<file path="src/rtl/lsu_mem_ctrl.sv">
// rtl/lsu_mem_ctrl.sv - load/store initiator: base+offset addressing, range check, strobed 64x16 memory access, valid/ready response
module lsu_mem_ctrl #(
  parameter int DATA_W = 16,
  parameter int ADDR_W = 6,
  parameter int TAG_W  = 3
) (
  input  logic              clk,
  input  logic              rst,
  input  logic              req_valid,
  output logic              req_ready,
  input  logic              req_we,
  input  logic [DATA_W-1:0] req_base,
  input  logic [ADDR_W-1:0] req_offset,
  input  logic [DATA_W-1:0] req_wdata,
  input  logic [TAG_W-1:0]  req_tag,
  output logic              rsp_valid,
  input  logic              rsp_ready,
  output logic [DATA_W-1:0] rsp_rdata,
  output logic [TAG_W-1:0]  rsp_tag,
  output logic              rsp_err,
  output logic              mem_wr_en,
  output logic              mem_rd_en,
  output logic [ADDR_W-1:0] mem_address,
  output logic [DATA_W-1:0] mem_wdata,
  input  logic [DATA_W-1:0] mem_rdata,
  output logic [7:0]        err_count
);

  typedef enum logic [2:0] {
    IDLE,
    WRITE,
    READ,
    CAPTURE,
    RESP
  } state_t;

  state_t            state;
  state_t            state_nxt;
  logic [DATA_W-1:0] ea;
  logic              ea_err;
  logic              accept;

  // Effective address wraps modulo 2^DATA_W; any bit above the word address is out of range.
  assign ea        = req_base + {{(DATA_W-ADDR_W){req_offset[ADDR_W-1]}}, req_offset};
  assign ea_err    = |ea[DATA_W-1:ADDR_W];
  assign accept    = (state == IDLE) && req_valid;
  assign req_ready = (state == IDLE);
  assign rsp_valid = (state == RESP);

  always_ff @(posedge clk or posedge rst) begin
    if (rst) begin
      state <= IDLE;
    end else begin
      state <= state_nxt;
    end
  end

  always_comb begin
    state_nxt = state;
    case (state)
      IDLE: begin
        if (req_valid) begin
          if (ea_err) begin
            state_nxt = RESP;
          end else if (req_we) begin
            state_nxt = WRITE;
          end else begin
            state_nxt = READ;
          end
        end
      end
      WRITE:   state_nxt = RESP;
      READ:    state_nxt = CAPTURE;
      CAPTURE: state_nxt = RESP;
      RESP: begin
        if (rsp_ready) begin
          state_nxt = IDLE;
        end
      end
      default: state_nxt = IDLE;
    endcase
  end

  // Strobes are registered at accept so the memory never sees a combinational path from req_*.
  always_ff @(posedge clk or posedge rst) begin
    if (rst) begin
      mem_wr_en   <= 1'b0;
      mem_rd_en   <= 1'b0;
      mem_address <= '0;
      mem_wdata   <= '0;
      rsp_rdata   <= '0;
      rsp_tag     <= '0;
      rsp_err     <= 1'b0;
      err_count   <= '0;
    end else begin
      mem_wr_en <= accept && !ea_err && req_we;
      mem_rd_en <= accept && !ea_err && !req_we;
      if (accept) begin
        rsp_tag   <= req_tag;
        rsp_err   <= ea_err;
        rsp_rdata <= '0;
        if (!ea_err) begin
          mem_address <= ea[ADDR_W-1:0];
        end
        if (!ea_err && req_we) begin
          mem_wdata <= req_wdata;
        end
        if (ea_err && (err_count != 8'hFF)) begin
          err_count <= err_count + 8'd1;
        end
      end
      if (state == CAPTURE) begin
        rsp_rdata <= mem_rdata;
      end
    end
  end

endmodule

</file>
<file path="config.mk">
export PLATFORM = ihp-sg13g2
export DESIGN_NAME = lsu_mem_ctrl
export DESIGN_NICKNAME = d
export VERILOG_FILES = /design/src/rtl/lsu_mem_ctrl.sv
export SDC_FILE = /design/constraint.sdc
export NUM_CORES = 1
export LEC_CHECK = 0
export ABC_AREA = 1
export BUFFER_PORTS_ARGS = -buffer_cell sg13g2_buf_2
export CAP_MARGIN = 20
export CORE_MARGIN = 17
export CORE_UTILIZATION = 46
export CTS_CLUSTER_DIAMETER = 30
export CTS_CLUSTER_SIZE = 4
export DETAILED_ROUTE_END_ITERATION = 12
export PLACE_DENSITY = 0.78
export SETUP_SLACK_MARGIN = 0.15
export SYNTH_ARGS = -nofsm -noshare
export SYNTH_HDL_FRONTEND = slang
export SYNTH_SLANG_ARGS = --single-unit
export TNS_END_PERCENT = 30
</file>
<file path="constraint.sdc">
create_clock -name clk -period 1.75 [get_ports clk]
set_clock_uncertainty 0.05 [all_clocks]
set_input_delay 0.175 -clock clk [delete_from_list [all_inputs] [get_ports clk]]
set_output_delay 0.175 -clock clk [all_outputs]
set_load 0.03 [all_outputs]
</file>
==> metrics.txt, run 1 <==
pin count of the biggest net entering global routing 9; Final Hold Viols 0; violated checks negative setup slack; CP top delay family buffers and inverters; DIE AREA 0.0203 mm²; Synth area leaders dfrbpq_1 50%, nand2_1 12%, nand3_1 5.4%; routed via count divided by cell count 5.18; number of diodes 0; I/O Pins 116; Tightest Pin Transition 0.230 ns; pre-CTS setup slack -0.331 ns; syn_area_per_cell 15.5 µm²; commonest cells after routing, fill and taps aside 119 x buf_2, 70 x nand2_1, 67 x buf_1, 55 x dfrbpq_1, 41 x nand2_2; setup tns final -0.185 ns; remaining antenna violation count 0; CTS sink cnt 55; Filler Cell Count 591; Slew HR 0.908; Final setup viols 15; sw frac 0.231; leakage power 300 nW; max-fanout violation count 0; total CTS buffers 9; Largest stage delay, worst path 0.10 ns; routed length on Metal2 6410 µm; routed len/inst 21.5 µm; warnings from Yosys 1; RSZ-0062 raised after global routing true; NetSw 0.695 mW; number of global-route vias before repair 2,966; Core Region 0.0114 mm²; Comb pwr share 0.226; commonest non-fill, non-tap cell in the layout buf_2; total vias in the final route 2,842; max-slew violations 0; biggest area consumer among synthesized cells dfrbpq_1; Slowest-stage cell, CP xor2_1; Total GRT Usage 0.0780; shortest period the worst path allows 1.88 ns; CP Class in2reg; Peak VDD IR 6.24 mV; Pre-antenna DRT Iters 6; wire length on Metal3 5280 µm; Worst EP arrival 1.93 ns; Starting Density 0.472; Synth Register Bits 55; crit-path max FO 2; Syn-to-layout area delta 37.8%; kind of start point of the critical path primary input; status finished with violations; nets@finish 612; sequential share of power 0.623; I/O Buffers 115; CTS Hold Buffers Added 0; Routability Congestion 0.567; Final HPWL DP 9350 µm; CTS H-tree lvls 3; Tapcells 0; Peak Freq 0.533 GHz; chip height 142 µm; Max Cap Violations 0; P_int 2.31 mW; CTS root buffer buf_4; first-pass GRT wire length 18,000 µm; Gate Count Post-Synth 348; power share of the clock group 0.150; later-pin clock latency in the skew report 0.23 ns; initial antenna violation count 0; synth unique cells 27; Metal4 WL 110 µm; final setup margin -0.126 ns; Remaining DRCs 0; Bufs and invs on worst path 20; crit end category flip-flop; clk slew on worst S/H paths 0.05 ns; Cell Rows 28; PD cells 403 mW/mm²; Die Wd 142 µm; Synth Net Count 410; Clock Path Buffers 2; crit share post-route 1.07; sequential fraction of the synthesis area 0.499; Required @ worst endpoint 1.80 ns; most used cell, CP buf_1; global route total overflow 0; synthesized cell area 0.00540 mm²; DRT iter0 DRCs 102; share of layout cells above drive strength 1 0.346; drt total wl 11,800 µm; CTS tree built; top-area cell type share of the netlist area 0.499; overall power 3.00 mW; worst hold path class in2reg
through the flow:
stage | cells | area [µm²] | util | hold WS (ns)
global placement | 516 | 6850 | 0.599 | 0.225
floorplan | 348 | 5410 | - | 0.234
detailed placement | 516 | 6850 | 0.599 | 0.228
CTS | 549 | 7340 | 0.642 | 0.0413
finish | 549 | 7440 | 0.651 | 0.0475
global route | 549 | 7440 | 0.651 | 0.0334
synth_stat cells, drive strengths merged:
cell type,n
nor3,5
nand2b,7
inv,30
xor2,14
and2,1
xnor2,17
nor2,13
or2,2
and3,2
a22oi,1
mux2,3
buf,10
dfrbpq,55
o21ai,31
nand2,111
a21oi,4
nand3,32
nor2b,6
nand4,4
cells by family (layout without fill, tap and decap cells):
| group | count (synthesis) | in the layout | synth area share |
|---|---|---|---|
| muxes | 3 | 3 | 0.0101 |
| AOI/OAI and AO/OA | 36 | 36 | 0.0608 |
| and+or+nand+nor | 183 | 183 | 0.287 |
| xor gates and xnor gates | 31 | 31 | 0.0833 |
| buffers and inverters | 40 | 241 | 0.0595 |
| DFF | 55 | 55 | 0.499 |
registers in the layout (all words and copies together) (netlist names):
register     count
err_count        8
mem_address      6
mem_rd_en        1
mem_wdata       16
mem_wr_en        1
rsp_err          1
rsp_rdata       16
rsp_tag          3
state            3
layout make-up:
type / instances / area, µm² / area share
multi-input combinational: 253 / 2450 / 0.330
inverter: 30 / 169 / 0.0227
clock buffer: 9 / 131 / 0.0176
clock inverter: 1 / 5.44 / 0.000731
sequential: 55 / 2690 / 0.362
timing repair buffer: 201 / 1990 / 0.267
layer usage:
| metal | global-route usage | up-vias | share of wire |
|---|---|---|---|
| Metal1 | - | 1554 | - |
| Metal2 | 0.193 | 1261 | 0.54 |
| Metal3 | 0.126 | 27 | 0.45 |
| Metal4 | 0 | 0 | 0.0093 |
| Metal5 | 0 | - | 0 |
repair_timing:
item                                    in CTS  in global routing
setup buffers                               23                  0
resized for setup                           22                 14
pin swaps                                   14                  9
endpoints found under the setup margin      36                 42
power groups by stage:
stage / Sequential [mW] / Clock (mW) / Combinational (mW)
after floorplan: 1.97 / 0 / 0.317
after global placement: 1.89 / 0 / 0.617
after detailed placement: 1.90 / 0 / 0.631
after CTS: 1.87 / 0.460 / 0.667
after global routing: 1.88 / 0.509 / 0.744
final: 1.87 / 0.451 / 0.679
path summary, 6_finish.rpt:
kind	slack (ns)	start	cells after the start	endpoint
setup / recovery	-0.13	req_offset[1]	26	mem_address[3]$_DFFE_PP0P_
hold / removal	0.05	req_we	2	mem_rd_en$_DFF_PP0_
setup reg to reg	0.33	err_count[0]$_DFFE_PP0P_	9	err_count[0]$_DFFE_PP0P_
hold reg to reg	0.24	mem_wdata[2]$_DFFE_PP0P_	2	mem_wdata[2]$_DFFE_PP0P_
max in group asynchronous	0.94	rst	4	rsp_err$_DFFE_PP0P_
min in group asynchronous	0.24	rst	2	mem_wr_en$_DFF_PP0_
No activity file was read; power rests on OpenSTA's default activity.
==> inputs of run 2 (changes only) <==
Settings changed: CORE_ASPECT_RATIO set to 0.8.
==> run 2 against run 1 <==
Against the previous run:
- non-clock buffer count grew 49
- largest power group unchanged
- sequential power is essentially flat
- largest cell class unchanged
- first-iteration DRC count grew 120%
- the flow still finishes with violations (negative setup slack)
==> metrics.txt, run 2 (synthesis gave the netlist of run 1 again) <==
status finished with violations; violated checks negative setup slack; CTS tree built; wire length on Metal3 5780 µm; Peak VDD IR 5.69 mV; kind of start point of the critical path primary input; number of global-route vias before repair 3,277; total CTS buffers 9; DRT iter0 DRCs 223; RSZ-0062 raised after global routing true; Filler Cell Count 547; number of diodes 0; crit end category flip-flop; shortest period the worst path allows 2.27 ns; I/O Pins 116; PD cells 394 mW/mm²; drt total wl 14,900 µm; Max Cap Violations 0; commonest cells after routing, fill and taps aside 135 x buf_2, 98 x buf_1, 66 x nand2_1, 55 x dfrbpq_1, 45 x nand2_2; leading registers by flop count mem_wdata (16), rsp_rdata (16), err_count (8); crit-path max FO 2; Final setup viols 36; placed cell area 0.00683 mm²; Hold EP mem_wdata[1]$_DFFE_PP0P_; R2R Path Start err_count[0]$_DFFE_PP0P_; Finished Core Util 0.689; fin area 0.00784 mm²; pin count of the biggest net entering global routing 9; routed via count divided by cell count 5.53; Starting Density 0.474; CTS sink cnt 55; DIE AREA 0.0203 mm²; setup slack, reg-to-reg 0.24 ns; commonest non-fill, non-tap cell in the layout buf_2; Remaining DRCs 0; r2r endpoint err_count[0]$_DFFE_PP0P_; CP Class in2reg; Metal4 WL 979 µm; max-slew violations 0; Hold Path Cell Cnt 3; leakage power 279 nW; routed len/inst 24.9 µm; worst hold path class in2reg; Tightest Pin Transition 0.305 ns; Worst EP arrival 2.33 ns; max-fanout violation count 0; worst hold start req_wdata[1]; final setup margin -0.516 ns; Final Hold Viols 0; Slew HR 0.878; Cell Rows 25; I/O Buffers 115; Core Region 0.0114 mm²; Final HPWL DP 9480 µm; crit share post-route 1.30; Syn-to-layout area delta 45.2%; remaining antenna violation count 0; routed length on Metal2 8140 µm; Total GRT Usage 0.0923; Routability Congestion 0.577; initial antenna violation count 0; nets@finish 661; Die Wd 155 µm; CTS H-tree lvls 3; Pre-antenna DRT Iters 4; Required @ worst endpoint 1.81 ns; Tapcells 0; CTS root buffer buf_4; pre-CTS setup slack -0.391 ns; Clock Path Buffers 2; R2R cell count 9; later-pin clock latency in the skew report 0.23 ns; chip height 131 µm; total vias in the final route 3,307; first-pass GRT wire length 21,600 µm; Peak Freq 0.441 GHz; CTS Hold Buffers Added 0; global route total overflow 0; share of layout cells above drive strength 1 0.360; clk slew on worst S/H paths 0.05 ns
[run 2: routing by layer]
metal | vias to the layer above | global-route usage | share of wire
Metal5 | - | 0 | 0.00034
Metal4 | 2 | 0.00600 | 0.066
Metal3 | 144 | 0.129 | 0.39
Metal2 | 1507 | 0.249 | 0.55
Metal1 | 1654 | - | -
[run 2: worst max path at each step]
stage,start,endpoint,cells after the start
final,req_offset[2],mem_address[3]$_DFFE_PP0P_,27
after global routing,req_offset[2],mem_address[3]$_DFFE_PP0P_,27
after CTS,req_base[0],mem_wdata[3]$_DFFE_PP0P_,23
after detailed placement,req_base[1],mem_wdata[6]$_DFFE_PP0P_,23
after global placement,req_base[0],mem_wdata[3]$_DFFE_PP0P_,22
after floorplan,req_offset[0],mem_wdata[0]$_DFFE_PP0P_,21
[run 2: area by class of cell]
cell class,instances,area (µm²),share of cell area
clock buffer,9,131,0.0167
multi-input combinational,253,2480,0.316
sequential,55,2690,0.344
inverter,30,171,0.0217
clock inverter,1,5.44,0.000694
timing repair buffer,250,2360,0.301
[run 2: what timing repair did]
item,in CTS,in global routing
pin swaps,21,18
resized for setup,18,48
setup buffers,65,4
setup endpoints to repair,36,36
endpoints found under the hold margin,0,0
[run 2: through the flow]
stage                     TNS [ns]  total power, mW  hold WS (ns)  cells
after floorplan              -2.19             2.29         0.234    348
after global placement       -8.19             2.51         0.228    519
after detailed placement    -10.83             2.52         0.232    519
after CTS                    -1.66             3.02        0.0499    594
after global routing        -15.46             3.21        0.0351    598
final                        -8.93             3.09        0.0598    598
[run 2: critical path, cell delays in order]
cell     delay, ns
buf_2         0.07
xor2_1        0.16
nand2_1       0.12
nand2_2       0.06
buf_1         0.08
buf_1         0.08
buf_1         0.08
buf_1         0.06
buf_1         0.07
buf_1         0.06
buf_1         0.06
buf_1         0.06
buf_1         0.07
buf_1         0.07
buf_1         0.07
buf_2         0.08
buf_2         0.07
buf_2         0.06
buf_1         0.06
buf_1         0.07
buf_2         0.07
buf_1         0.06
buf_1         0.07
buf_1         0.07
buf_2         0.08
xor2_1        0.14
o21ai_1       0.10
[run 2: power breakdown]
part	internal, mW	switching, mW	total [mW]
Combinational	0.337	0.417	0.754
Clock	0.192	0.270	0.462
Sequential	1.82	0.0496	1.87
Total	2.35	0.737	3.09
